==> config.mk <==
export PLATFORM = asap7
export DESIGN_NAME = spi_frame_alu
export DESIGN_NICKNAME = d
export VERILOG_FILES = /design/src/rtl/spi_alu_pkg.sv /design/src/rtl/alu_div4.sv /design/src/rtl/spi_frame_alu.sv
export SDC_FILE = /design/constraint.sdc
export NUM_CORES = 1
export LEC_CHECK = 0
export ABC_AREA = 0
export ABC_CLOCK_PERIOD_IN_PS = 1070
export BUFFER_PORTS_ARGS = -buffer_cell BUFx4_ASAP7_75t_R
export CAP_MARGIN = 20
export CORE_MARGIN = 1
export CORE_UTILIZATION = 40
export CORNER = BC
export DETAILED_ROUTE_END_ITERATION = 12
export GPL_TIMING_DRIVEN = 0
export SYNTH_ARGS = -nofsm -noshare
export SYNTH_HDL_FRONTEND = slang
export SYNTH_HIERARCHICAL = 1
export SYNTH_MINIMUM_KEEP_SIZE = 0
export SYNTH_SLANG_ARGS = --single-unit
==> constraint.sdc <==
# times in ps, capacitances in fF
create_clock -name clk -period 1070 [get_ports clk]
set_input_delay 214 -clock clk [delete_from_list [all_inputs] [get_ports clk]]
set_output_delay 214 -clock clk [all_outputs]
set_load 0.5 [all_outputs]
==> src/rtl/spi_alu_pkg.sv <==
// Shared types and constants for the SPI frame ALU: frame field layout, opcodes,
// FSM states and the single-cycle operator evaluation.
package spi_alu_pkg;
  localparam int OPW   = 4;
  localparam int OPCW  = 2;
  localparam int RESW  = 8;
  localparam int FRW   = 10;
  localparam int OP_LSB = 0;
  localparam int B_LSB  = 2;
  localparam int A_LSB  = 6;

  typedef enum logic [1:0] {
    OP_ADD     = 2'b00,
    OP_SUB     = 2'b01,
    OP_MUL     = 2'b10,
    OP_AND_DIV = 2'b11
  } opcode_e;

  typedef enum logic [2:0] {
    ST_WAIT_HI,
    ST_ARMED,
    ST_ACTIVE,
    ST_SETTLE,
    ST_EXEC,
    ST_HOLD
  } state_e;

  typedef struct packed {
    logic [RESW-1:0] result;
    logic            carry;
    logic            err;
  } alu_res_t;

  // Opcode 11 evaluates as AND here; the divide build overrides it in the top.
  function automatic alu_res_t alu_1cyc(input opcode_e op, input logic [OPW-1:0] a,
                                        input logic [OPW-1:0] b);
    alu_res_t   r;
    logic [OPW:0] s;
    r = '0;
    s = {1'b0, a} + {1'b0, b};
    case (op)
      OP_ADD: begin
        r.result = {3'b0, s};
        r.carry  = s[OPW];
      end
      OP_SUB: begin
        r.result = {4'b0, a - b};
        r.carry  = (a < b);
      end
      OP_MUL:  r.result = {4'b0, a} * {4'b0, b};
      default: r.result = {4'b0, a & b};
    endcase
    return r;
  endfunction
endpackage

==> src/rtl/alu_div4.sv <==
// 4-bit restoring divider, one quotient bit per clock. done/q/r present the
// final step combinationally in the fourth cycle after start.
module alu_div4
  import spi_alu_pkg::*;
(
  input  logic           clk,
  input  logic           rst_n,
  input  logic           start,
  input  logic [OPW-1:0] a,
  input  logic [OPW-1:0] b,
  output logic           done,
  output logic [OPW-1:0] q,
  output logic [OPW-1:0] r
);
  logic [OPW-1:0] q_q, q_d, r_q, r_d, b_q, b_d, q_step, r_step;
  logic [2:0]     cnt_q, cnt_d;
  logic [OPW:0]   sh;

  always_comb begin
    sh     = {r_q, q_q[OPW-1]};
    q_step = {q_q[OPW-2:0], 1'b0};
    r_step = sh[OPW-1:0];
    if (sh >= {1'b0, b_q}) begin
      q_step[0] = 1'b1;
      r_step    = sh[OPW-1:0] - b_q;
    end
    q_d   = q_q;
    r_d   = r_q;
    b_d   = b_q;
    cnt_d = cnt_q;
    if (start) begin
      q_d   = a;
      r_d   = '0;
      b_d   = b;
      cnt_d = 3'd4;
    end else if (cnt_q != '0) begin
      q_d   = q_step;
      r_d   = r_step;
      cnt_d = cnt_q - 3'd1;
    end
  end

  always_ff @(posedge clk or negedge rst_n) begin
    if (!rst_n) begin
      q_q   <= '0;
      r_q   <= '0;
      b_q   <= '0;
      cnt_q <= '0;
    end else begin
      q_q   <= q_d;
      r_q   <= r_d;
      b_q   <= b_d;
      cnt_q <= cnt_d;
    end
  end

  assign done = (cnt_q == 3'd1);
  assign q    = q_step;
  assign r    = r_step;
endmodule

==> src/rtl/spi_frame_alu.sv <==
// End-of-frame ALU stage behind the SPI slave, with valid/ready result port.
// SPI_ALU_DIV_EN turns opcode 11 into a 4-cycle divide instead of AND.
module spi_frame_alu
  import spi_alu_pkg::*;
#(
  parameter int SETTLE_CYC = 2,
  parameter int SYNC_STG   = 2
) (
  input  logic            clk,
  input  logic            rst_n,
  input  logic            ss,
  input  logic [FRW-1:0]  frame_bits,
  input  logic            res_ready,
  output logic            res_valid,
  output logic [RESW-1:0] result,
  output logic            carry,
  output logic            err,
  output logic            overrun,
  output logic            busy
);
  localparam int CW = (SETTLE_CYC > 1) ? $clog2(SETTLE_CYC) : 1;

  logic [SYNC_STG-1:0] sync_q, sync_d, fill_q, fill_d;
  logic                ss_s, ss_p, ss_rise, ss_fall, sync_ok;
  state_e              state_q, state_d;
  logic [CW-1:0]       cnt_q, cnt_d;
  opcode_e             op_q, op_d;
  logic [OPW-1:0]      a_q, a_d, b_q, b_d;
  alu_res_t            res_q, res_d, exec_res;
  logic                valid_q, valid_d, ovr_q, ovr_d, exec_done;

  // fill_q keeps WAIT_HI from trusting the reset value of the synchroniser.
  assign sync_d  = {sync_q[SYNC_STG-2:0], ss};
  assign fill_d  = {fill_q[SYNC_STG-2:0], 1'b1};
  assign ss_s    = sync_q[SYNC_STG-2];
  assign ss_p    = sync_q[SYNC_STG-1];
  assign ss_rise = ss_s & ~ss_p;
  assign ss_fall = ~ss_s & ss_p;
  assign sync_ok = fill_q[SYNC_STG-1];

`ifdef SPI_ALU_DIV_EN
  logic           div_start, div_done;
  logic [OPW-1:0] div_q, div_r;
  assign div_start = (state_q == ST_SETTLE) && (cnt_q == '0);
  alu_div4 u_div (
    .clk  (clk),
    .rst_n(rst_n),
    .start(div_start),
    .a    (frame_bits[A_LSB +: OPW]),
    .b    (frame_bits[B_LSB +: OPW]),
    .done (div_done),
    .q    (div_q),
    .r    (div_r)
  );
`endif

  always_comb begin
    state_d   = state_q;
    cnt_d     = cnt_q;
    op_d      = op_q;
    a_d       = a_q;
    b_d       = b_q;
    res_d     = res_q;
    valid_d   = valid_q;
    ovr_d     = ovr_q;
    exec_done = 1'b0;
    exec_res  = '0;
    case (state_q)
      ST_WAIT_HI: if (sync_ok && ss_s) state_d = ST_ARMED;
      ST_ARMED:   if (ss_fall) state_d = ST_ACTIVE;
      ST_ACTIVE: begin
        if (ss_rise) begin
          state_d = ST_SETTLE;
          cnt_d   = CW'(SETTLE_CYC - 1);
        end
      end
      ST_SETTLE: begin
        if (ss_fall) ovr_d = 1'b1;
        if (cnt_q == '0) begin
          op_d    = opcode_e'(frame_bits[OP_LSB +: OPCW]);
          a_d     = frame_bits[A_LSB +: OPW];
          b_d     = frame_bits[B_LSB +: OPW];
          state_d = ST_EXEC;
        end else begin
          cnt_d = cnt_q - CW'(1);
        end
      end
      ST_EXEC: begin
        if (ss_fall) ovr_d = 1'b1;
        exec_done = 1'b1;
        exec_res  = alu_1cyc(op_q, a_q, b_q);
`ifdef SPI_ALU_DIV_EN
        if (op_q == OP_AND_DIV) begin
          if (b_q == '0) begin
            exec_res = '{result: 8'hFF, carry: 1'b0, err: 1'b1};
          end else begin
            exec_done = div_done;
            exec_res  = '{result: {div_q, div_r}, carry: 1'b0, err: 1'b0};
          end
        end
`endif
        if (exec_done) begin
          res_d   = exec_res;
          valid_d = 1'b1;
          state_d = ST_HOLD;
        end
      end
      ST_HOLD: begin
        if (ss_fall) ovr_d = 1'b1;
        if (valid_q && res_ready) begin
          valid_d = 1'b0;
          ovr_d   = ss_fall;
          // A frame still in flight at accept is dropped; wait for ss high first.
          state_d = ss_s ? ST_ARMED : ST_WAIT_HI;
        end
      end
      default: state_d = ST_WAIT_HI;
    endcase
  end

  always_ff @(posedge clk or negedge rst_n) begin
    if (!rst_n) begin
      sync_q  <= '1;
      fill_q  <= '0;
      state_q <= ST_WAIT_HI;
      cnt_q   <= '0;
      op_q    <= OP_ADD;
      a_q     <= '0;
      b_q     <= '0;
      res_q   <= '0;
      valid_q <= 1'b0;
      ovr_q   <= 1'b0;
    end else begin
      sync_q  <= sync_d;
      fill_q  <= fill_d;
      state_q <= state_d;
      cnt_q   <= cnt_d;
      op_q    <= op_d;
      a_q     <= a_d;
      b_q     <= b_d;
      res_q   <= res_d;
      valid_q <= valid_d;
      ovr_q   <= ovr_d;
    end
  end

  assign res_valid = valid_q;
  assign result    = res_q.result;
  assign carry     = res_q.carry;
  assign err       = res_q.err;
  assign overrun   = ovr_q;
  assign busy      = !(state_q inside {ST_WAIT_HI, ST_ARMED});
endmodule
==> results.tsv, run 1 <==
metric	value	unit
outcome	complete, no violations	
rrSetupSlack	692	ps
insertion_delay	37	ps
hold_path_depth	1	
crit_type	flop to flop	
dp.cells	360	
setup_viol	0	
synth_most_common_cell	INVx1	
syn_avg_cell_area	0.133	um^2
synth_top_area_cell	DFFASRHQNx1	
cap_violations	0	
synthDistinctLibCells	40	
viasPerCell	5.97	
cp.required	1093	ps
async_flop_share	100	%
dpl_cell_area	37.9	um^2
ctsResizeCount	0	
setup_ws	692	ps
ys_top_cells_by_count	35 x INVx1, 29 x DFFASRHQNx1, 19 x AO21x1	
crit_start	a_q[2]	
critPathLaunchType	flop	
wl_m3	251	um
r2r_start	a_q[2]	
remaining_drc_errors	0	
synth_flop_cell	DFFASRHQNx1	
area_growth	19.6	%
drtIter0Drc	34	
cts_buffer_depth	2	
cp_max_fo	10	
dieWidth	11.0	um
num_vias	2190	
n_fill_cell	434	
instances_no_fill	367	
clock_sinks	29	
r2r-end	result[6]	
ant_nets	0	
worst_pin_slew	80.1	ps
initial_core_util	41.8	%
synth_area	32.2	um^2
place_ws	696	ps
numCtsBuffers	5	
die_area	120	um^2
drv_slew	0	
fmax	2650	MHz
relSlewSlack	75.0	%
cts.root.buffer_cell	BUFx2	
clk_transition_reported_paths	20	ps
crit_end	result[6]	
timing.final.crit_share	35.3	%
skew	3.58	ps
wl_per_cell	1.47	um
final_area	38.5	um^2
die_y	11.0	um
grt_usage	5.88	%
rsz0062_at_grt	false	
drt-total-wl	540	um
fp.coreArea	77.0	um^2
cp.arrival	400	ps
wl_m2	237	um
worstSetupEndpointType	flop	
whs	31.0	ps
pin_count	27	
setup_tns	0	ps
leakage	21.8	nW
synthTopCellsByArea	DFFASRHQNx1 34%, AO21x1 5.2%, INVx1 4.8%, XNOR2x2 4.5%, FAx1 4.4%	
fp-row-count	32	
dp_hpwl	437	um
path_buf_inv	2	
max_stage_delay	63	ps
wl_m4	37	um
power_density	8390	nW/um^2
ff2ff_path_depth	12	
grt_pass1_wl	929	um
diodes	0	
seq_area_frac_synth	34.1	%
path_depth	12	
netlist.area_leader.share	34.1	%
utilization	50.0	%
nets	324	
ys.warnings.count	32	
hold_viol_final	0	
vdd_drop_max	1990	uV
gp_congestion	0.537	
worstPathCellList	BUFx3 -> OR2x4 -> XNOR2x2 -> FAx1 -> INVx1 -> FAx1 -> OA21x2 -> AO22x1 -> MAJx2 -> OAI22x1 -> XNOR2x2 -> AO22x1	
grt-ovfl-total	0	
cts_setup_buffers	0	
drive_gt1_share	37.3	%
power.total	0.323	mW
period_needed	378	ps
portBuffers	25	
hold_path_class	flop to flop	
grt_pass1_vias	2068	
cts_htree_levels	2	
cts_tree	done	
first_pass_iters	2	
synth_cells	242	
crit_family	adder cells	
cp_slowest_cell	DFFASRHQNx1	
ys_seq_elements	29	
cts-hold-fix-buffers	0	
grt_max_degree	30	
[how the worst min path moves through the flow]
stage	from	end	slack, ps
floorplan	fill_q[0]	fill_q[1]	31
global placement	fill_q[0]	fill_q[1]	31
detailed placement	fill_q[0]	fill_q[1]	31
finish	fill_q[0]	fill_q[1]	31
CTS	fill_q[0]	fill_q[1]	31
global route	fill_q[0]	fill_q[1]	32
[worst register-to-register path: stages (launching register included)]
cell and delay (ps):
DFFASRHQNx1 63, BUFx3 29, OR2x4 25, XNOR2x2 23, FAx1 61, INVx1 24, FAx1 30, OA21x2 21
AO22x1 19, MAJx2 21, OAI22x1 10, XNOR2x2 22, AO22x1 15
[power by group]
group	internal, mW	switching (mW)
Sequential	0.0596	0.0113
Combinational	0.118	0.109
Clock	0.0116	0.0131
Total	0.190	0.133
[area by class of cell]
type / instances / area, um^2 / share of cell area (%)
Tap cell: 64 / 1.87 / 4.85
Timing Repair Buffer: 25 / 2.55 / 6.63
Sequential cell: 29 / 11.0 / 28.6
Clock buffer: 7 / 0.612 / 1.59
Inverter: 35 / 1.53 / 3.98
Buffer: 16 / 1.56 / 4.05
Multi-Input combinational cell: 160 / 18.0 / 46.8
Tie cell: 31 / 1.36 / 3.52
[metal layers]
layer | track usage (%) | share of wire [%] | up-vias
M1 | - | - | 864
M2 | 13.9 | 44 | 1216
M3 | 11.1 | 46 | 94
M4 | 1.75 | 6.9 | 16
M5 | 1.99 | 2.8 | 0
M6 | 0 | 0 | 0
M7 | 0 | 0 | -
[layout by cell type, fill, tap and decap left out, types with 2 or more instances in the layout]
| cell | instances |
|---|---|
| INVx1 | 35 |
| TIEHIx1 | 30 |
| DFFASRHQNx1 | 29 |
| BUFx4 | 25 |
| AO21x1 | 19 |
| BUFx2 | 15 |
| OR3x1 | 15 |
| NAND2x1 | 13 |
| AND2x2 | 13 |
| OA21x2 | 13 |
| NOR2x1 | 12 |
| XNOR2x2 | 9 |
| OR2x2 | 7 |
| FAx1 | 7 |
| OA211x2 | 6 |
| BUFx6f | 5 |
| OAI21x1 | 4 |
| MAJx2 | 4 |
| AOI21x1 | 4 |
| OR2x4 | 3 |
| XOR2x2 | 3 |
| AND3x1 | 3 |
| AO22x1 | 3 |
| BUFx3 | 2 |
| NOR2x2 | 2 |
| OR4x1 | 2 |
| XNOR2x1 | 2 |
| AO32x1 | 2 |
| AOI22x1 | 2 |
| AND4x1 | 2 |
[flip-flops by register name (all words and copies together), names as in the netlist, 2 cells and up]
signal and count:
b_q 4, result 8, fill_q 2, sync_q 2
state_q 3, a_q 4, op_q 2
[logic make-up after synthesis]
logic type,count (synthesis),share of synthesized area [%]
buffers and inverters,51,9.60
AO/OA/AOI/OAI,59,20.2
other,2,0.272
AND/OR/NAND/NOR,76,22.6
XOR/XNOR,14,7.07
adder cells (fa/ha/maj),11,6.07
flip-flops,29,34.1
(Power assumes the default switching activity.)
==> run 2, diff against run 1 <==
- ABC_CLOCK_PERIOD_IN_PS: 1070 -> 302
- clock period: 1070 -> 302 ps (I/O delays scaled with it)
==> run 2 against run 1 <==
  * The run now ends with negative setup slack unresolved
  * Sequential power rose to 3.5 times the previous value
  * Critical path depth up 1
  * Die area unchanged
  * Non-clock buffer count up 9
==> results.tsv, run 2 (same netlist as run 1, synthesis figures left out) <==
metric	value	unit
outcome	finished with violations	
violations	negative setup slack	
worstSetupEndpointType	flop	
dp_hpwl	442	um
die_y	11.0	um
final_cell_mix	35 x INVx1, 30 x TIEHIx1, 29 x DFFASRHQNx1, 25 x BUFx4, 19 x AO21x1	
setup_viol	1	
clockPowerShare	8.1	%
cp_max_fo	5	
area_growth	22.4	%
grt_pass1_vias	2113	
first_pass_iters	4	
rrSetupSlack	-17	ps
wl_m3	268	um
power_density	30200	nW/um^2
cap_violations	0	
hold_path_class	input pin to flop	
hold_viol_final	0	
critPathLaunchType	flop	
grt_max_degree	30	
drtIter0Drc	49	
grt_pass1_wl	950	um
instances_no_fill	377	
final_area	39.4	um^2
dp.cells	360	
grt-ovfl-total	0	
swShare	41.2	%
wl_m2	231	um
cts_tree	done	
setup_ws	-16.5	ps
timing.final.crit_share	105	%
power_frac_seq	20.7	%
pin_count	27	
period_needed	319	ps
drv_slew	0	
relSlewSlack	75.1	%
diodes	0	
initial_core_util	41.8	%
combinationalPowerShare	71.2	%
worstPathCellList	BUFx6f -> NOR2x2 -> XNOR2x2 -> XNOR2x2 -> FAx1 -> INVx1 -> FAx1 -> OA21x2 -> AO22x2 -> MAJx2 -> OAI22x1 -> XNOR2x2 -> AO22x2	
numCtsBuffers	5	
cp.arrival	344	ps
crit_type	flop to flop	
drive_gt1_share	40.3	%
cts_htree_levels	2	
wl_m4	39	um
ant_nets	0	
remaining_drc_errors	0	
utilization	51.2	%
insertion_delay	38	ps
drt-total-wl	556	um
p_int	0.699	mW
final_common_cell	INVx1	
wl_per_cell	1.47	um
clk_transition_reported_paths	22	ps
rsz0062_at_grt	true	
vdd_drop_max	5610	uV
max_stage_delay	48	ps
crit_path_frequent_cell	XNOR2x2	
portBuffers	25	
viasPerCell	5.82	
fp.coreArea	77.0	um^2
die_area	120	um^2
dpl_cell_area	38.0	um^2
nets	333	
num_vias	2196	
largest_reg_flops	8	
skew	3.00	ps
grt_usage	6.04	%
fmax	3140	MHz
fp-row-count	32	
cp.required	327	ps
cts_buffer_depth	2	
clock_sinks	29	
dieWidth	11.0	um
place_ws	-61.0	ps
power_switching	0.490	mW
worst_pin_slew	79.7	ps
leakage	22.8	nW
gp_congestion	0.537	
cts.root.buffer_cell	BUFx2	
cp_slowest_cell	DFFASRHQNx1	
run 2: path summary, 6_finish.rpt:
check,from,endpoint,depth (start not counted)
min,ss,sync_q[0],1
min reg2reg,fill_q[0],fill_q[1],1
max in group asynchronous,rst_n,sync_q[1],1
max reg2reg,b_q[3],result[6],13
max,b_q[3],result[6],13
min in group asynchronous,rst_n,op_q[1],1
run 2: what timing repair did:
action	in CTS	in global routing
setup endpoints to repair	3	2
hold buffers	0	0
pin swaps	3	10
gates resized for setup	0	2
hold endpoints to repair	0	0
setup buffers	8	4
run 2: cell type report:
type / count / area, um^2
well taps: 64 / 1.87
clock inverters: 2 / 0.160
tie cells: 31 / 1.36
clock buffers: 6 / 0.539
fillers: 456 / 37.6
flip-flops and latches: 29 / 11.0
inverters: 35 / 1.53
multi-input cells: 160 / 18.2
repair buffers: 36 / 3.51
plain buffers: 14 / 1.27
run 2: through the flow:
stage               hold slack (ps)  setup TNS [ps]  total power, mW
global route                   21.1           -29.1             1.24
detailed placement             31.2            -108             1.07
floorplan                      30.8           -47.4            0.957
global placement               31.0            -102             1.06
finish                         24.2           -16.5             1.19
CTS                            23.0           -20.0             1.19
run 2: routing by layer:
metal / track usage, % / share of wire, %
M7: 0 / 0
M6: 0 / 0
M5: 1.99 / 2.9
M4: 1.72 / 7.0
M3: 11.8 / 48
M2: 13.9 / 42
run 2: power by group through the flow:
| stage | sequential [mW] | clock, mW | combinational [mW] |
|---|---|---|---|
| 2_1_floorplan | 0.252 | 0 | 0.706 |
| 3_3_place_gp | 0.255 | 0 | 0.806 |
| 3_5_place_dp | 0.256 | 0 | 0.810 |
| 4_1_cts | 0.245 | 0.0982 | 0.851 |
| 5_1_grt | 0.250 | 0.102 | 0.885 |
| 6_report | 0.246 | 0.0958 | 0.847 |
run 2: critical path: cells and delay by family (launching register included):
kind                       cells  cell delay, ps
adders and majority gates      3              82
xor gates and xnor gates       3              69
AOI/OAI and AO/OA              4              62
DFF                            1              48
buffers and inverters          2              36
and+or+nand+nor                1               7
==> run 3, diff against run 2 <==
- ABC_CLOCK_PERIOD_IN_PS: 302 -> 285
- REMOVE_ABC_BUFFERS: unset -> 1
- clock period: 302 -> 285 ps (I/O delays scaled with it)
==> run 3 against run 2 <==
  * The flow still finishes with violations (negative setup slack)
  * Via count fell by 0.64%
  * Critical endpoint unchanged
  * Cell count fell by 2.4%
  * Non-clock buffer count fell by 8
  * Worst setup slack got worse by 9.1 ps
  * Register-to-register slack got worse by 9 ps
==> results.tsv, run 3 (same netlist as run 1, synthesis figures left out) <==
metric	value	unit
timing.final.crit_share	109	%
setup_ws	-25.6	ps
worstSetupEndpointType	flop	
cts.root.buffer_cell	BUFx2	
gp_congestion	0.547	
globalRoutem3Util	11.5	%
insertion_delay	37	ps
portBuffers	25	
first_pass_iters	3	
ant_nets	0	
worst_pin_slew	64.9	ps
grt_pass1_vias	2043	
m2_usage	13.6	%
clk_transition_reported_paths	21	ps
largest_reg_flops	8	
initial_core_util	41.8	%
fp-row-count	32	
cap_violations	0	
remaining_drc_errors	0	
fmax	3220	MHz
grt_usage	5.94	%
period_needed	311	ps
setup_viol	2	
wl_per_cell	1.51	um
dp_hpwl	422	um
leakage	22.0	nW
ff2ff_path_depth	12	
pin_count	27	
cp.arrival	333	ps
power.total	1.24	mW
dpl_cell_area	36.3	um^2
critPathLaunchType	flop	
die_y	11.0	um
cp.required	308	ps
cts_htree_levels	2	
cts-hold-fix-buffers	0	
fp.coreArea	77.0	um^2
clock_sinks	29	
setup_tns	-31.8	ps
m4_usage	1.92	%
cp_max_fo	3	
diodes	0	
grt-ovfl-total	0	
drive_gt1_share	37.8	%
rsz0062_at_grt	true	
drtIter0Drc	44	
relSlewSlack	79.7	%
crit_type	flop to flop	
dieWidth	11.0	um
hold_path_depth	1	
final_common_cell	INVx1	
cts_tree	done	
die_area	120	um^2
rrSetupSlack	-26	ps
outcome	finished with violations	
power_density	32100	nW/um^2
drt-total-wl	556	um
drv_slew	0	
grt_pass1_wl	929	um
cts_buffer_depth	2	
grt.busiest_layer	M2	
final_area	38.5	um^2
skew	3.07	ps
area_growth	19.6	%
num_vias	2182	
hold_viol_final	0	
utilization	50.0	%
vdd_drop_max	6350	uV
final_cell_mix	35 x INVx1, 30 x TIEHIx1, 29 x DFFASRHQNx1, 25 x BUFx4, 19 x AO21x1	
grt_max_degree	30	
whs	21.9	ps
hold_path_class	input pin to flop	
nets	325	
numCtsBuffers	5	
viasPerCell	5.93	
violations	negative setup slack	
n_fill_cell	441	
run 3: through the flow:
step / worst slack (ps) / cells
floorplan: -94.9 / 255
global placement: -121 / 344
detailed placement: -124 / 344
CTS: -26.8 / 365
global route: -32.8 / 368
finish: -25.6 / 368
run 3: routing by layer:
layer	up-vias	wire, um
M6	0	0
M7	-	0
M4	16	46
M2	1202	221
M5	0	15
M3	97	272
M1	867	-
run 3: area by class of cell:
cell class	count	area [um^2]	area share (%)
Inverter	35	1.53	3.98
Multi-Input combinational cell	160	18.0	46.9
Sequential cell	29	11.0	28.6
Tie cell	31	1.36	3.52
Tap cell	64	1.87	4.85
Clock buffer	6	0.598	1.55
Clock inverter	1	0.0729	0.189
Timing Repair Buffer	42	4.04	10.5
run 3: critical path, stage by stage, from the launching register on:
cell and delay [ps]:
DFFASRHQNx1 46, OR2x2 21, XNOR2x2 21, XNOR2x2 27, FAx1 40, INVx1 16
FAx1 23, OA21x2 19, AO22x2 17, MAJx2 19, OAI22x1 9, XNOR2x2 22
AO22x1 15
run 3: path summary, 6_finish.rpt:
path                       startpoint         to
max reg2reg                    b_q[2]  result[6]
max in group asynchronous       rst_n  sync_q[1]
max                            b_q[2]  result[6]
min                                ss  sync_q[0]
min in group asynchronous       rst_n  fill_q[1]
min reg2reg                 fill_q[0]  fill_q[1]
run 3: repair_timing:
item	4_1_cts	5_1_grt
gates cloned	0	0
gates resized for setup	1	0
setup buffers	14	3
pin swaps	10	3
setup endpoints to repair	5	4
run 3: power by group:
group	internal [mW]	switching [mW]
logic	0.454	0.390
registers	0.224	0.0638
clock network	0.0491	0.0544
total	0.727	0.509
